===== config.mk =====
export PLATFORM = ihp-sg13g2
export DESIGN_NAME = mm_feeder_flat
export DESIGN_NICKNAME = d
export VERILOG_FILES = /design/src/rtl/mm_feeder_if.sv /design/src/rtl/mm_feeder.sv /design/src/flat_wrapper.sv
export SDC_FILE = /design/constraint.sdc
export NUM_CORES = 1
export LEC_CHECK = 0
export ABC_AREA = 1
export BUFFER_PORTS_ARGS = -buffer_cell sg13g2_buf_2
export CAP_MARGIN = 20
export CORE_ASPECT_RATIO = 0.9
export CORE_UTILIZATION = 30
export CTS_BUF_LIST = sg13g2_buf_8
export CTS_CLUSTER_DIAMETER = 50
export DETAILED_ROUTE_END_ITERATION = 12
export SLEW_MARGIN = 20
export SYNTH_ARGS = -nofsm -noshare
export SYNTH_HDL_FRONTEND = slang
export SYNTH_SLANG_ARGS = --single-unit

===== constraint.sdc =====
create_clock -name clk -period 2.54 [get_ports clk]
set_input_delay 0.254 -clock clk [delete_from_list [all_inputs] [get_ports clk]]
set_output_delay 0.254 -clock clk [all_outputs]
set_load 0.02 [all_outputs]

===== src/rtl/mm_feeder_if.sv =====
// Stream link between the feeder and the matrix-multiply engine: element bus,
// row/column markers, MM synchronous reset and the MM busy return.
interface mm_feeder_if #(
  parameter int DW = 8
);
  logic          mm_rst;
  logic [DW-1:0] in_data;
  logic          col_end;
  logic          row_end;
  logic          mm_busy;

  modport master (output mm_rst, in_data, col_end, row_end, input mm_busy);
  modport slave  (input mm_rst, in_data, col_end, row_end, output mm_busy);
endinterface


===== src/rtl/mm_feeder.sv =====
// Matrix-multiply feeder: buffers host-loaded A/B matrices, streams A then B
// row-major to the MM engine, then waits for MM busy to rise and fall.
module mm_feeder #(
  parameter int DW   = 8,
  parameter int MAXD = 4
) (
  input  logic          clk,
  input  logic          rst,
  input  logic          cfg_we,
  input  logic          cfg_sel,
  input  logic [1:0]    cfg_row,
  input  logic [1:0]    cfg_col,
  input  logic [DW-1:0] cfg_data,
  input  logic [1:0]    a_rows,
  input  logic [1:0]    a_cols,
  input  logic [1:0]    b_rows,
  input  logic [1:0]    b_cols,
  input  logic          start,
  mm_feeder_if.master   mm,
  output logic          active,
  output logic          done,
  output logic          cfg_err
);

  typedef enum logic [2:0] {IDLE, SEND_A, SEND_B, WAIT_HI, WAIT_LO} state_t;

  state_t        state;
  logic [DW-1:0] mem_a [MAXD][MAXD];
  logic [DW-1:0] mem_b [MAXD][MAXD];
  logic [1:0]    ar_q, ac_q, br_q, bc_q;
  logic [1:0]    r, c;

  logic [1:0]    cur_rows, cur_cols, nr, nc;
  logic          last_elem;
  logic [DW-1:0] first_a;
  logic          err_set;

  // NOTE: element buffers carry no reset; their contents only matter once the host loads them.
  always_ff @(posedge clk) begin
    if (cfg_we && (state == IDLE)) begin
      if (cfg_sel) mem_b[cfg_row][cfg_col] <= cfg_data;
      else         mem_a[cfg_row][cfg_col] <= cfg_data;
    end
  end

  always_comb begin
    // NOTE: every variable gets a default first, so no path leaves it unassigned (no latch).
    cur_rows = ar_q;
    cur_cols = ac_q;
    if (state == SEND_B) begin
      cur_rows = br_q;
      cur_cols = bc_q;
    end
    last_elem = (r == cur_rows) && (c == cur_cols);
    nr = r;
    nc = c + 2'd1;
    if (c == cur_cols) begin
      nr = r + 2'd1;
      nc = '0;
    end
  end

  // A write to A[0][0] in the start cycle must reach the first streamed element.
  always_comb begin
    first_a = mem_a[0][0];
    if (cfg_we && !cfg_sel && (cfg_row == 2'd0) && (cfg_col == 2'd0)) first_a = cfg_data;
  end

  assign err_set = ((state != IDLE) && (start || cfg_we)) ||
                   (((state == SEND_A) || (state == SEND_B)) && mm.mm_busy);

  // NOTE: sequential state uses non-blocking assignments only, so all registers update together.
  always_ff @(posedge clk or negedge rst) begin
    if (!rst) begin
      state      <= IDLE;
      mm.mm_rst  <= 1'b1;
      mm.in_data <= '0;
      mm.col_end <= 1'b0;
      mm.row_end <= 1'b0;
      active     <= 1'b0;
      done       <= 1'b0;
      cfg_err    <= 1'b0;
      ar_q       <= '0;
      ac_q       <= '0;
      br_q       <= '0;
      bc_q       <= '0;
      r          <= '0;
      c          <= '0;
    end else begin
      done <= 1'b0;
      if (err_set) cfg_err <= 1'b1;

      case (state)
        IDLE: begin
          if (start) begin
            ar_q       <= a_rows;
            ac_q       <= a_cols;
            br_q       <= b_rows;
            bc_q       <= b_cols;
            r          <= '0;
            c          <= '0;
            state      <= SEND_A;
            active     <= 1'b1;
            cfg_err    <= 1'b0;
            mm.mm_rst  <= 1'b0;
            mm.in_data <= first_a;
            mm.col_end <= (a_cols == 2'd0);
            mm.row_end <= (a_rows == 2'd0) && (a_cols == 2'd0);
          end
        end

        SEND_A: begin
          if (last_elem) begin
            r          <= '0;
            c          <= '0;
            state      <= SEND_B;
            mm.in_data <= mem_b[0][0];
            mm.col_end <= (bc_q == 2'd0);
            mm.row_end <= (br_q == 2'd0) && (bc_q == 2'd0);
          end else begin
            r          <= nr;
            c          <= nc;
            mm.in_data <= mem_a[nr][nc];
            mm.col_end <= (nc == ac_q);
            mm.row_end <= (nr == ar_q) && (nc == ac_q);
          end
        end

        SEND_B: begin
          if (last_elem) begin
            r          <= '0;
            c          <= '0;
            state      <= WAIT_HI;
            mm.in_data <= '0;
            mm.col_end <= 1'b0;
            mm.row_end <= 1'b0;
          end else begin
            r          <= nr;
            c          <= nc;
            mm.in_data <= mem_b[nr][nc];
            mm.col_end <= (nc == bc_q);
            mm.row_end <= (nr == br_q) && (nc == bc_q);
          end
        end

        WAIT_HI: begin
          if (mm.mm_busy) state <= WAIT_LO;
        end

        WAIT_LO: begin
          if (!mm.mm_busy) begin
            state     <= IDLE;
            done      <= 1'b1;
            active    <= 1'b0;
            mm.mm_rst <= 1'b1;
          end
        end

        default: state <= IDLE;
      endcase
    end
  end

endmodule


===== src/flat_wrapper.sv =====
// flat-port wrapper written by rule: the top's interface ports become plain ports
module mm_feeder_flat 
#(
  parameter int DW   = 8,
  parameter int MAXD = 4
)
  (clk, rst, cfg_we, cfg_sel, cfg_row, cfg_col, cfg_data, a_rows, a_cols, b_rows, b_cols, start, active, done, cfg_err, mm_mm_rst, mm_in_data, mm_col_end, mm_row_end, mm_mm_busy);
  mm_feeder_if #(.DW(DW)) mm_i ();
  input  logic clk;
  input  logic rst;
  input  logic cfg_we;
  input  logic cfg_sel;
  input  logic [1:0] cfg_row;
  input  logic [1:0] cfg_col;
  input  logic [DW-1:0] cfg_data;
  input  logic [1:0] a_rows;
  input  logic [1:0] a_cols;
  input  logic [1:0] b_rows;
  input  logic [1:0] b_cols;
  input  logic start;
  output logic active;
  output logic done;
  output logic cfg_err;
  output wire logic [$bits(mm_i.mm_rst)-1:0] mm_mm_rst;
  output wire logic [$bits(mm_i.in_data)-1:0] mm_in_data;
  output wire logic [$bits(mm_i.col_end)-1:0] mm_col_end;
  output wire logic [$bits(mm_i.row_end)-1:0] mm_row_end;
  input wire logic [$bits(mm_i.mm_busy)-1:0] mm_mm_busy;
  assign mm_mm_rst = mm_i.mm_rst;
  assign mm_in_data = mm_i.in_data;
  assign mm_col_end = mm_i.col_end;
  assign mm_row_end = mm_i.row_end;
  assign mm_i.mm_busy = mm_mm_busy;
  mm_feeder #(.DW(DW), .MAXD(MAXD)) u_core (.clk(clk), .rst(rst), .cfg_we(cfg_we), .cfg_sel(cfg_sel), .cfg_row(cfg_row), .cfg_col(cfg_col), .cfg_data(cfg_data), .a_rows(a_rows), .a_cols(a_cols), .b_rows(b_rows), .b_cols(b_cols), .start(start), .mm(mm_i), .active(active), .done(done), .cfg_err(cfg_err));
endmodule

# Word level (Yosys, flattened, before mapping)
# Memories as Yosys holds them, arrays and structs flattened.
# Index checks and enable logic that the tools add are counted.
# W data, S select, Z words.
classes:
  n_addsub: 2
  multipliers: 0
  n_div: 0
  order_cmp: 3
  eq_ne: 15
  n_shift: 0
  n_mux: 53
  bitwise_logic: 2
  reduce_logical: 33
ops:
  columns: ["op", "count"]
  rows:
  - ["$mux W8", 9]
  - ["$mux W32", 2]
  - ["$bmux W8 S2", 2]
  - ["$pmux W8 S3", 1]
  - ["$mux W1", 19]
  - ["$demux W8 S2", 1]
  - ["$mux W3", 5]
  - ["$pmux W3 S5", 1]
  - ["$mux W2", 7]
  - ["$eq A2 B2 Y1", 6]
  - ["$logic_and A1 B1 Y1", 12]
  - ["$logic_not A2 Y1", 6]
  - ["$pmux W2 S2", 2]
  - ["$eq A3 B2 Y1 const B", 2]
  - ["$ge A3 B3 Y1 const B", 2]
  - ["$ne A2 B2 Y1 const B", 3]
  - ["$not A2 Y3", 2]
  - ["$pmux W1 S3", 2]
  - ["$reduce_and A2 Y1", 3]
  - ["$reduce_bool A3 Y1", 2]
  - ["$reduce_and A5 Y1", 1]
  - ["$add A2 B1 Y2 const B", 2]
  - ["$ne A2 B1 Y1 const B", 2]
  - ["$pmux W1 S2", 2]
  - ["9 further kinds", 12]
word_totals:
  register_bits: 29
  latchBits: 0
  ramBits: 256
  mem_bits_ro: 0
  in_bits: 26
  mem_count: 2
memory_table:
  columns: ["memory", "words", "width", "rd", "rd_ports_with_merged_regs", "write_ports", "line", "rtl"]
  rows:
  - ["u_core.mem_a", 4, 32, 2, 0, 1, "mm_feeder.sv:28", "logic [DW-1:0] mem_a [MAXD][MAXD];"]
  - ["u_core.mem_b", 4, 32, 2, 0, 1, "mm_feeder.sv:29", "logic [DW-1:0] mem_b [MAXD][MAXD];"]

# Logic depth before layout (Yosys ltp)
# Gate-level depths: netlist of the first run.
logic_depth:
  word_depth: 10
  mapped_depth: 19

# Least setup slack after synthesis of the first run
# Ideal clock, no wire load.
synth_path:
  path_kind: "register -> register"
  from: "register u_core.state[0]"
  to: "register u_core.mm.in_data[0] (netlist name)"
  setup_ps: 123
  t_arrival_ps: 1463
  t_required_ps: 2417
  path_slack_ps: 954
  path_stages_with_launch: 18
  cell_sequence: "dfrbpq_1 nor2_2 nand2_2 nand2_1 nand3_1 nand2_1 nand2_2 buf_8 nor2_2 xnor2_1 buf_4 inv_4 buf_4 a21oi_1 nand2_1 nor2b_1 nor2b_1 a21oi_1"
synth_between:
  elab_chain_cells: 10
  elab_cells_between_ends: 25
synth_rtl:
  columns: ["item", "line", "rtl"]
  rows:
  - ["start, declared", "mm_feeder.sv:27", "state_t state;"]
  - ["start signal, assigned", "mm_feeder.sv:75", "state <= IDLE;"]
  - ["start signal, assigned", "mm_feeder.sv:102", "state <= SEND_A;"]
  - ["start signal, assigned", "mm_feeder.sv:116", "state <= SEND_B;"]
  - ["$eq A3 B2 Y1", "mm_feeder.sv:50, mm_feeder.sv:93", null]
  - ["$mux W2", "mm_feeder.sv:50", "if (state == SEND_B) begin"]
  - ["$eq A2 B2 Y1", "mm_feeder.sv:54, mm_feeder.sv:57", null]
  - ["$mux W2", "mm_feeder.sv:57", "if (c == cur_cols) begin"]
  - ["$mem_v2 Z4 W32, or another cell as far along", null, null]
  - ["$bmux W8 S2 (on tied branches)", "mm_feeder.sv:140, mm_feeder.sv:123", null]
  - ["$mux W8 (on tied branches) (2 in series)", "mm_feeder.sv:140, mm_feeder.sv:123", null]
  - ["$mux W8 (on tied branches)", "mm_feeder.sv:130, mm_feeder.sv:113", null]
  - ["$pmux W8 S3", "mm_feeder.sv:93", "case (state)"]
# Several ways; a longest one is shown, not always the timed one. The select of a mux whose other input is x is not followed.
# A chain may end at the register's enable or synchronous reset.

# Worst setup path after layout of the first run
layout_path:
  from: "register u_core.state[0]"
  to: "register u_core.mm.in_data[3] (netlist name)"
layout_between:
  elab_chain_cells: 10
  elab_cells_between_ends: 25
layout_rtl:
  columns: ["item", "line"]
  rows:
  - ["$eq A3 B2 Y1", "mm_feeder.sv:50, mm_feeder.sv:93"]
  - ["$mux W2", "mm_feeder.sv:50"]
  - ["$eq A2 B2 Y1", "mm_feeder.sv:54, mm_feeder.sv:57"]
  - ["$mux W2", "mm_feeder.sv:57"]
  - ["$mem_v2 Z4 W32, or another cell as far along", null]
  - ["$bmux W8 S2 (on tied branches)", "mm_feeder.sv:140, mm_feeder.sv:123"]
  - ["$mux W8 (on tied branches) (2 in series)", "mm_feeder.sv:140, mm_feeder.sv:123"]
  - ["$mux W8 (on tied branches)", "mm_feeder.sv:130, mm_feeder.sv:113"]
  - ["$pmux W8 S3", "mm_feeder.sv:93"]
# Several ways; a longest one is shown, not always the timed one. The select of a mux whose other input is x is not followed.

==> metrics.txt, run 1 <==
fraction of final layout cells with drive strength greater than 1=6.79%; worst endpoint required time=approximately 2.7 ns; Initial Utilization=30.6%; First-pass DRT Iterations=5; die area=0.110 mm^2; biggest area consumer among synthesized cells=dfrbpq_1; total standard cell area after synthesis=0.0263 mm^2; average footprint of a synthesized cell=15.1 um^2; width of the chip=347 um; Worst slew margin=roughly 77%; endpoints failing setup=0; sequential element share of the synthesized area=a little over half; Tapcells=0; Register-to-Register Path Depth=17; post-DR wirelength/cell=between 20 and 30 um; Post-Route Setup TNS=0 ns; main flop type after synthesis=dfrbpq_1; worst min-delay path startpoint=start; Core Footprint=0.0860 mm^2; overflow left after global routing=0; CTS tree=done; Port-buffer cells=39; fraction of post-synthesis cell area in the top cell type by area=53.0%; slew at the pin closest to its max-slew limit=0.572 ns; # Max-Cap Violations=0; CTS Hold Bufs=0; wire length of the first global-routing pass=87,100 um; fin worst setup slack=0.265 ns; number of failing hold endpoints at the final stage=0; Total Wirelength=~58,000 um; WHS Endpoint=u_core.cfg_err; number of sinks on the clock net=285; clock transition at the registers of the reported paths=0.03 ns; total vias in the final route=12,551; Antenna Diode Count=0; Max Fclk=439 MHz; num rows=73; type of the most critical hold path=primary input to flip-flop; Min Hold Slack=between 0.1 and 0.15 ns; final cell utilization of the core=35.5%; final worst path period share=89.6%; vertical extent of the die=approximately 320 um; clock root buffer=buf_8; Total GRT Usage=between 6 and 7%; Worst Path Max Fanout=8; pwr dens=between 500 and 600 mW/mm^2; result of the run=complete, no violations; Worst R2R End=u_core.mm.in_data[3]; instance count of the mapped netlist=1,747; largest net degree at the start of global routing=9; setup repair after global routing missed its margin=no; total clock buffers created by CTS=56; arrival time at the worst endpoint=2.45 ns; maximum clock insertion buffer count=3; shortest clock period the worst path allows after layout=between 2 and 2.5 ns; placed cell count=2,118; antenna violations before repair=0; total half-perimeter wirelength after legalization and detailed placement=between 40,000 and 50,000 um; Setup crit end kind=flip-flop; kind of launch point of the worst setup path=flip-flop; post-detailed-route via-to-cell ratio=5.68; Area growth, synth to finish=16.1%; final setup skew=between 0.015 and 0.02 ns; VDD IR max=0.0116 V; number of unique standard cell types used by synthesis=30; number of warnings printed during yosys synthesis=1; leakage power=3.58 uW; remaining design rule violation count=0; Iteration-0 DRC Markers=698; max-fanout violation count=0; Setup CP Type=flip-flop to flip-flop; final RePlAce weighted congestion=0.495; count of pins on the block boundary=40; Post-Place Setup Slack=~0.27 ns; number of standard cells in the final layout excluding fillers=2,208; register-to-register path setup slack=approximately 0.26 ns; most instantiated library cell after synthesis=nand2_1; synth cell count leaders=nand2_1, dfrbpq_1, o21ai_1; leading cell types by total area after synthesis=dfrbpq_1, nand2_1, o21ai_1; register bit count reported by yosys=285; FF-to-FF Start=u_core.state[0]; via count of the first global-routing pass=12,722; Worst-Skew Late Latency=roughly 0.31 ns; Post-DRT Antenna Nets=0; Slew Viols, Final=0; final net count=2,202; worst hold path stage count=2; deepest level of the CTS H-tree=3
flip-flops by register name, summed over array words and instances (netlist names):
register / count
u_core.ar_q: 2
u_core.ac_q: 2
u_core.cfg_err: 1
u_core.mm.mm_rst: 1
u_core.br_q: 2
u_core.bc_q: 2
u_core.mem_b: 128
u_core.state: 3
u_core.c: 2
u_core.mem_a: 128
u_core.mm.col_end: 1
u_core.mm.row_end: 1
u_core.r: 2
u_core.mm.in_data: 8
u_core.done: 1
u_core.active: 1
worst max path at each step:
stage | slack, ns | endpoint | cells past startpoint | start
finish | 0.26 | u_core.mm.in_data[3] | 17 | u_core.state[0]
global placement | 0.31 | u_core.mm.in_data[3] | 17 | u_core.state[0]
floorplan | 0.95 | u_core.mm.in_data[0] | 17 | u_core.state[0]
detailed placement | 0.27 | u_core.mm.in_data[0] | 17 | u_core.state[0]
global route | 0.06 | u_core.mm.in_data[0] | 17 | u_core.state[0]
CTS | 0.27 | u_core.mm.in_data[0] | 17 | u_core.state[0]
cells by family (layout without fill, tap and decap cells):
family,Yosys count,in the layout,share of synthesized area [%]
other cells,1,256,0.0276
mux,3,3,0.207
xor+xnor,14,14,0.772
simple gates,932,932,28.6
buf+inv,173,379,5.61
compound gates,339,339,11.7
flops,285,285,53.0
worst max-delay path: stages, from the launching register on:
cell and delay (ns):
dfrbpq_1 0.22, nor2_2 0.13, nand2_2 0.15, nand2_1 0.06, nand3_1 0.08, nand2_1 0.08, nand2_2 0.15, xnor2_1 0.12
buf_1 0.21, buf_1 0.19, buf_1 0.18, nand3_1 0.12, nand2_1 0.07, nand2_1 0.05, nand3_1 0.05, nand3_1 0.15
nand2_1 0.08, a21oi_1 0.07
cell usage in the layout (no fill, tap or decap), drive strengths merged, types with 2 or more instances in the layout:
master / n
tiehi: 256
nand2b: 165
mux2: 3
nor3: 15
and2: 8
a21oi: 49
nor2: 52
a22oi: 3
xnor2: 13
nand3: 174
and3: 2
nor2b: 19
nand2: 496
inv: 74
dfrbpq: 285
o21ai: 285
buf: 305
power breakdown:
part | internal (uW) | switching (uW) | total (uW)
Clock | 1900 | 1350 | 3250
Combinational | 2270 | 3970 | 6240
Sequential | 7750 | 456 | 8210
Total | 11900 | 5770 | 17700
metrics by stage:
stage | total power, uW | area, um^2
after detailed placement | 14400 | 28800
after global routing | 18700 | 30500
after global placement | 14300 | 28800
after floorplan | 12700 | 28200
final | 17700 | 30500
after CTS | 17600 | 30500
repair_timing:
action	CTS	global route
gates resized for setup	0	1
setup buffers	0	0
setup endpoints to repair	0	1
area by class of cell:
class,count,area (um^2)
Clock buffer,63,1490
Fill cell,5618,55400
Sequential cell,285,14000
Tie cell,256,1860
Inverter,47,263
Clock inverter,27,236
Multi-Input combinational cell,1288,10900
Timing Repair Buffer,242,1870
per-layer routing:
layer / GRT usage [%] / wire, um
Metal2: 15.2 / 27800
Metal4: 0.160 / 1810
Metal5: 0 / 1
Metal3: 12.0 / 28000
Power figures use the tool's default switching activity.
==> inputs of run 2 (changes only) <==
- REMOVE_ABC_BUFFERS: default -> 1
==> run 2 against run 1 <==
Sequential share of layout area is 0.076 points lower; critical path type unchanged; flip-flop and latch count stayed put; sequential power hardly changed; critical path depth stayed put; combinational power is 4.0% higher; wire length is 3.6% higher; clock power is 2% lower; count of clock-buffer cells in the layout stayed put.
==> metrics.txt, run 2 (synthesis gave the netlist of run 1 again) <==
overflow left after global routing=0 (unchanged); final net count=2,208 (+0.27%); Post-DRT Antenna Nets=0 (unchanged); Iteration-0 DRC Markers=727 (+4.2%); Setup crit end kind=flip-flop; Antenna Diode Count=0 (unchanged); width of the chip=347 um (unchanged); Metal4 track utilization from global routing=0.0587% (-0.10 points); # Max-Cap Violations=0 (unchanged); Area growth, synth to finish=16.3%; VDD IR max=0.0179 V (+54%); type of the most critical hold path=primary input to flip-flop; placed cell count=2,127 (+0.42%); final RePlAce weighted congestion=0.507 (+2.4%); commonest non-fill, non-tap cell in the layout=nand2_1; clock root buffer=buf_8; kind of launch point of the worst setup path=flip-flop; Total Wirelength=59,700 um (+3.6%); endpoints failing setup=0 (unchanged); CTS Hold Bufs=0 (unchanged); Max Fclk=429 MHz (-2.4%); pwr dens=585 mW/mm^2 (+1.0%); shortest clock period the worst path allows after layout=2.33 ns (+0.0557 ns); Min Hold Slack=0.135 ns (+0.00524 ns); final cell utilization of the core=35.6% (+0.059 points); Worst slew margin=76.5% (-0.71 points); slew at the pin closest to its max-slew limit=0.590 ns (+0.0179 ns); worst endpoint required time=2.72 ns (about the same); post-detailed-route via-to-cell ratio=5.80 (+2.0%); final setup skew=0.0110 ns (-0.00529 ns); Metal3 Resource Use GR=12.7% (+0.67 points); Worst Path Max Fanout=8 (unchanged); First-pass DRT Iterations=5 (unchanged); number of sinks on the clock net=285 (unchanged); highest-count cells in the layout ignoring fill and taps=nand2_1, o21ai_1, dfrbpq_1; total clock buffers created by CTS=52 (-7.1%); setup repair after global routing missed its margin=no; final worst path period share=91.8% (+2.2 points); Port-buffer cells=39 (unchanged); Metal2 capacity usage during global routing=15.9% (+0.72 points); max-fanout violation count=0 (unchanged); registers with the most flip-flops=u_core.mem_a x128, u_core.mem_b x128, u_core.mm.in_data x8; fraction of final layout cells with drive strength greater than 1=6.83% (+0.039 points); arrival time at the worst endpoint=2.51 ns (+0.06 ns); num rows=73 (unchanged); die area=0.110 mm^2 (unchanged); count of pins on the block boundary=40 (unchanged); deepest level of the CTS H-tree=3 (unchanged); Total GRT Usage=7.09% (+0.32 points); Top Usage Layer GRT=Metal2; vertical extent of the die=316 um (unchanged); Slew Viols, Final=0 (unchanged); number of failing hold endpoints at the final stage=0 (unchanged); leakage power=3.58 uW (+0.11%); Core Footprint=0.0860 mm^2 (unchanged); remaining design rule violation count=0 (unchanged); via count of the first global-routing pass=13,217 (+3.9%); Initial Utilization=30.6% (unchanged); count of fill cells added during filler insertion=5,578 (-0.71%); largest net degree at the start of global routing=9 (unchanged); Worst-Skew Late Latency=0.30 ns (about the same); result of the run=complete, no violations; post-DR wirelength/cell=27.0 um (+3.5%); total half-perimeter wirelength after legalization and detailed placement=46,500 um (+4.2%); clock transition at the registers of the reported paths=0.03 ns (about the same); register-to-register path setup slack=0.21 ns (-0.06 ns); antenna violations before repair=0 (unchanged); maximum clock insertion buffer count=3 (unchanged); Tapcells=0 (unchanged); CTS tree=done; total vias in the final route=12,812 (+2.1%); number of standard cells in the final layout excluding fillers=2,210 (+0.091%); Setup CP Type=flip-flop to flip-flop; wire length of the first global-routing pass=90,800 um (+4.2%)
run 2: timing repair:
action                                  4_1_cts  5_1_grt
endpoints found under the setup margin        0        4
setup buffers                                 0        1
gates resized for setup                       0        1
run 2: metal layers:
layer	vias to the layer above	wire length, um
Metal5	-	33
Metal4	2	1990
Metal3	287	29300
Metal2	5924	28400
Metal1	6599	-
run 2: worst max-delay path, cell delays in order (launching register included):
cell	delay [ns]
dfrbpq_1	0.22
nor2_2	0.14
nand2_2	0.16
nand2_1	0.07
nand3_1	0.07
nand2_1	0.08
nand2_2	0.14
nor2_2	0.08
xnor2_1	0.16
buf_2	0.19
buf_2	0.17
buf_2	0.12
buf_1	0.17
nand2_1	0.14
nand2_1	0.06
nor2b_1	0.12
nor2b_1	0.05
a21oi_1	0.07
run 2: final timing paths:
check                           depth (start not counted)                    to          startpoint
worst max-delay path                                   17  u_core.mm.in_data[6]     u_core.state[0]
worst max register to register                         17  u_core.mm.in_data[6]     u_core.state[0]
max in group asynchronous                               3  u_core.mm.in_data[2]                 rst
worst min register to register                          2    u_core.mem_b[1][1]  u_core.mem_b[1][1]
min in group asynchronous                               1           u_core.done                 rst
worst min-delay path                                    2        u_core.cfg_err               start
run 2: power breakdown:
part | internal (uW) | switching (uW) | total [uW]
Combinational | 2390 | 4100 | 6490
Sequential | 7750 | 472 | 8220
Clock | 1860 | 1320 | 3190
run 2: stage by stage:
stage / setup WS, ns / area (um^2) / TNS (ns) / total power, uW
finish: 0.209 / 30600 / 0 / 17900
global route: 0.00902 / 30600 / 0 / 18900
CTS: 0.195 / 30600 / 0 / 17800
detailed placement: 0.215 / 29000 / 0 / 14600
global placement: 0.242 / 29000 / 0 / 14500
floorplan: -1.24 / 27000 / -12.25 / 12400
run 2: area by class of cell:
| type | count | area [um^2] | area share (%) |
|---|---|---|---|
| flip-flops and latches | 285 | 14000 | 45.6 |
| multi-input cells | 1288 | 10900 | 35.5 |
| repair buffers | 252 | 2010 | 6.58 |
| tie cells | 256 | 1860 | 6.07 |
| clock buffers | 63 | 1490 | 4.86 |
| inverters | 47 | 263 | 0.860 |
| clock inverters | 19 | 145 | 0.474 |
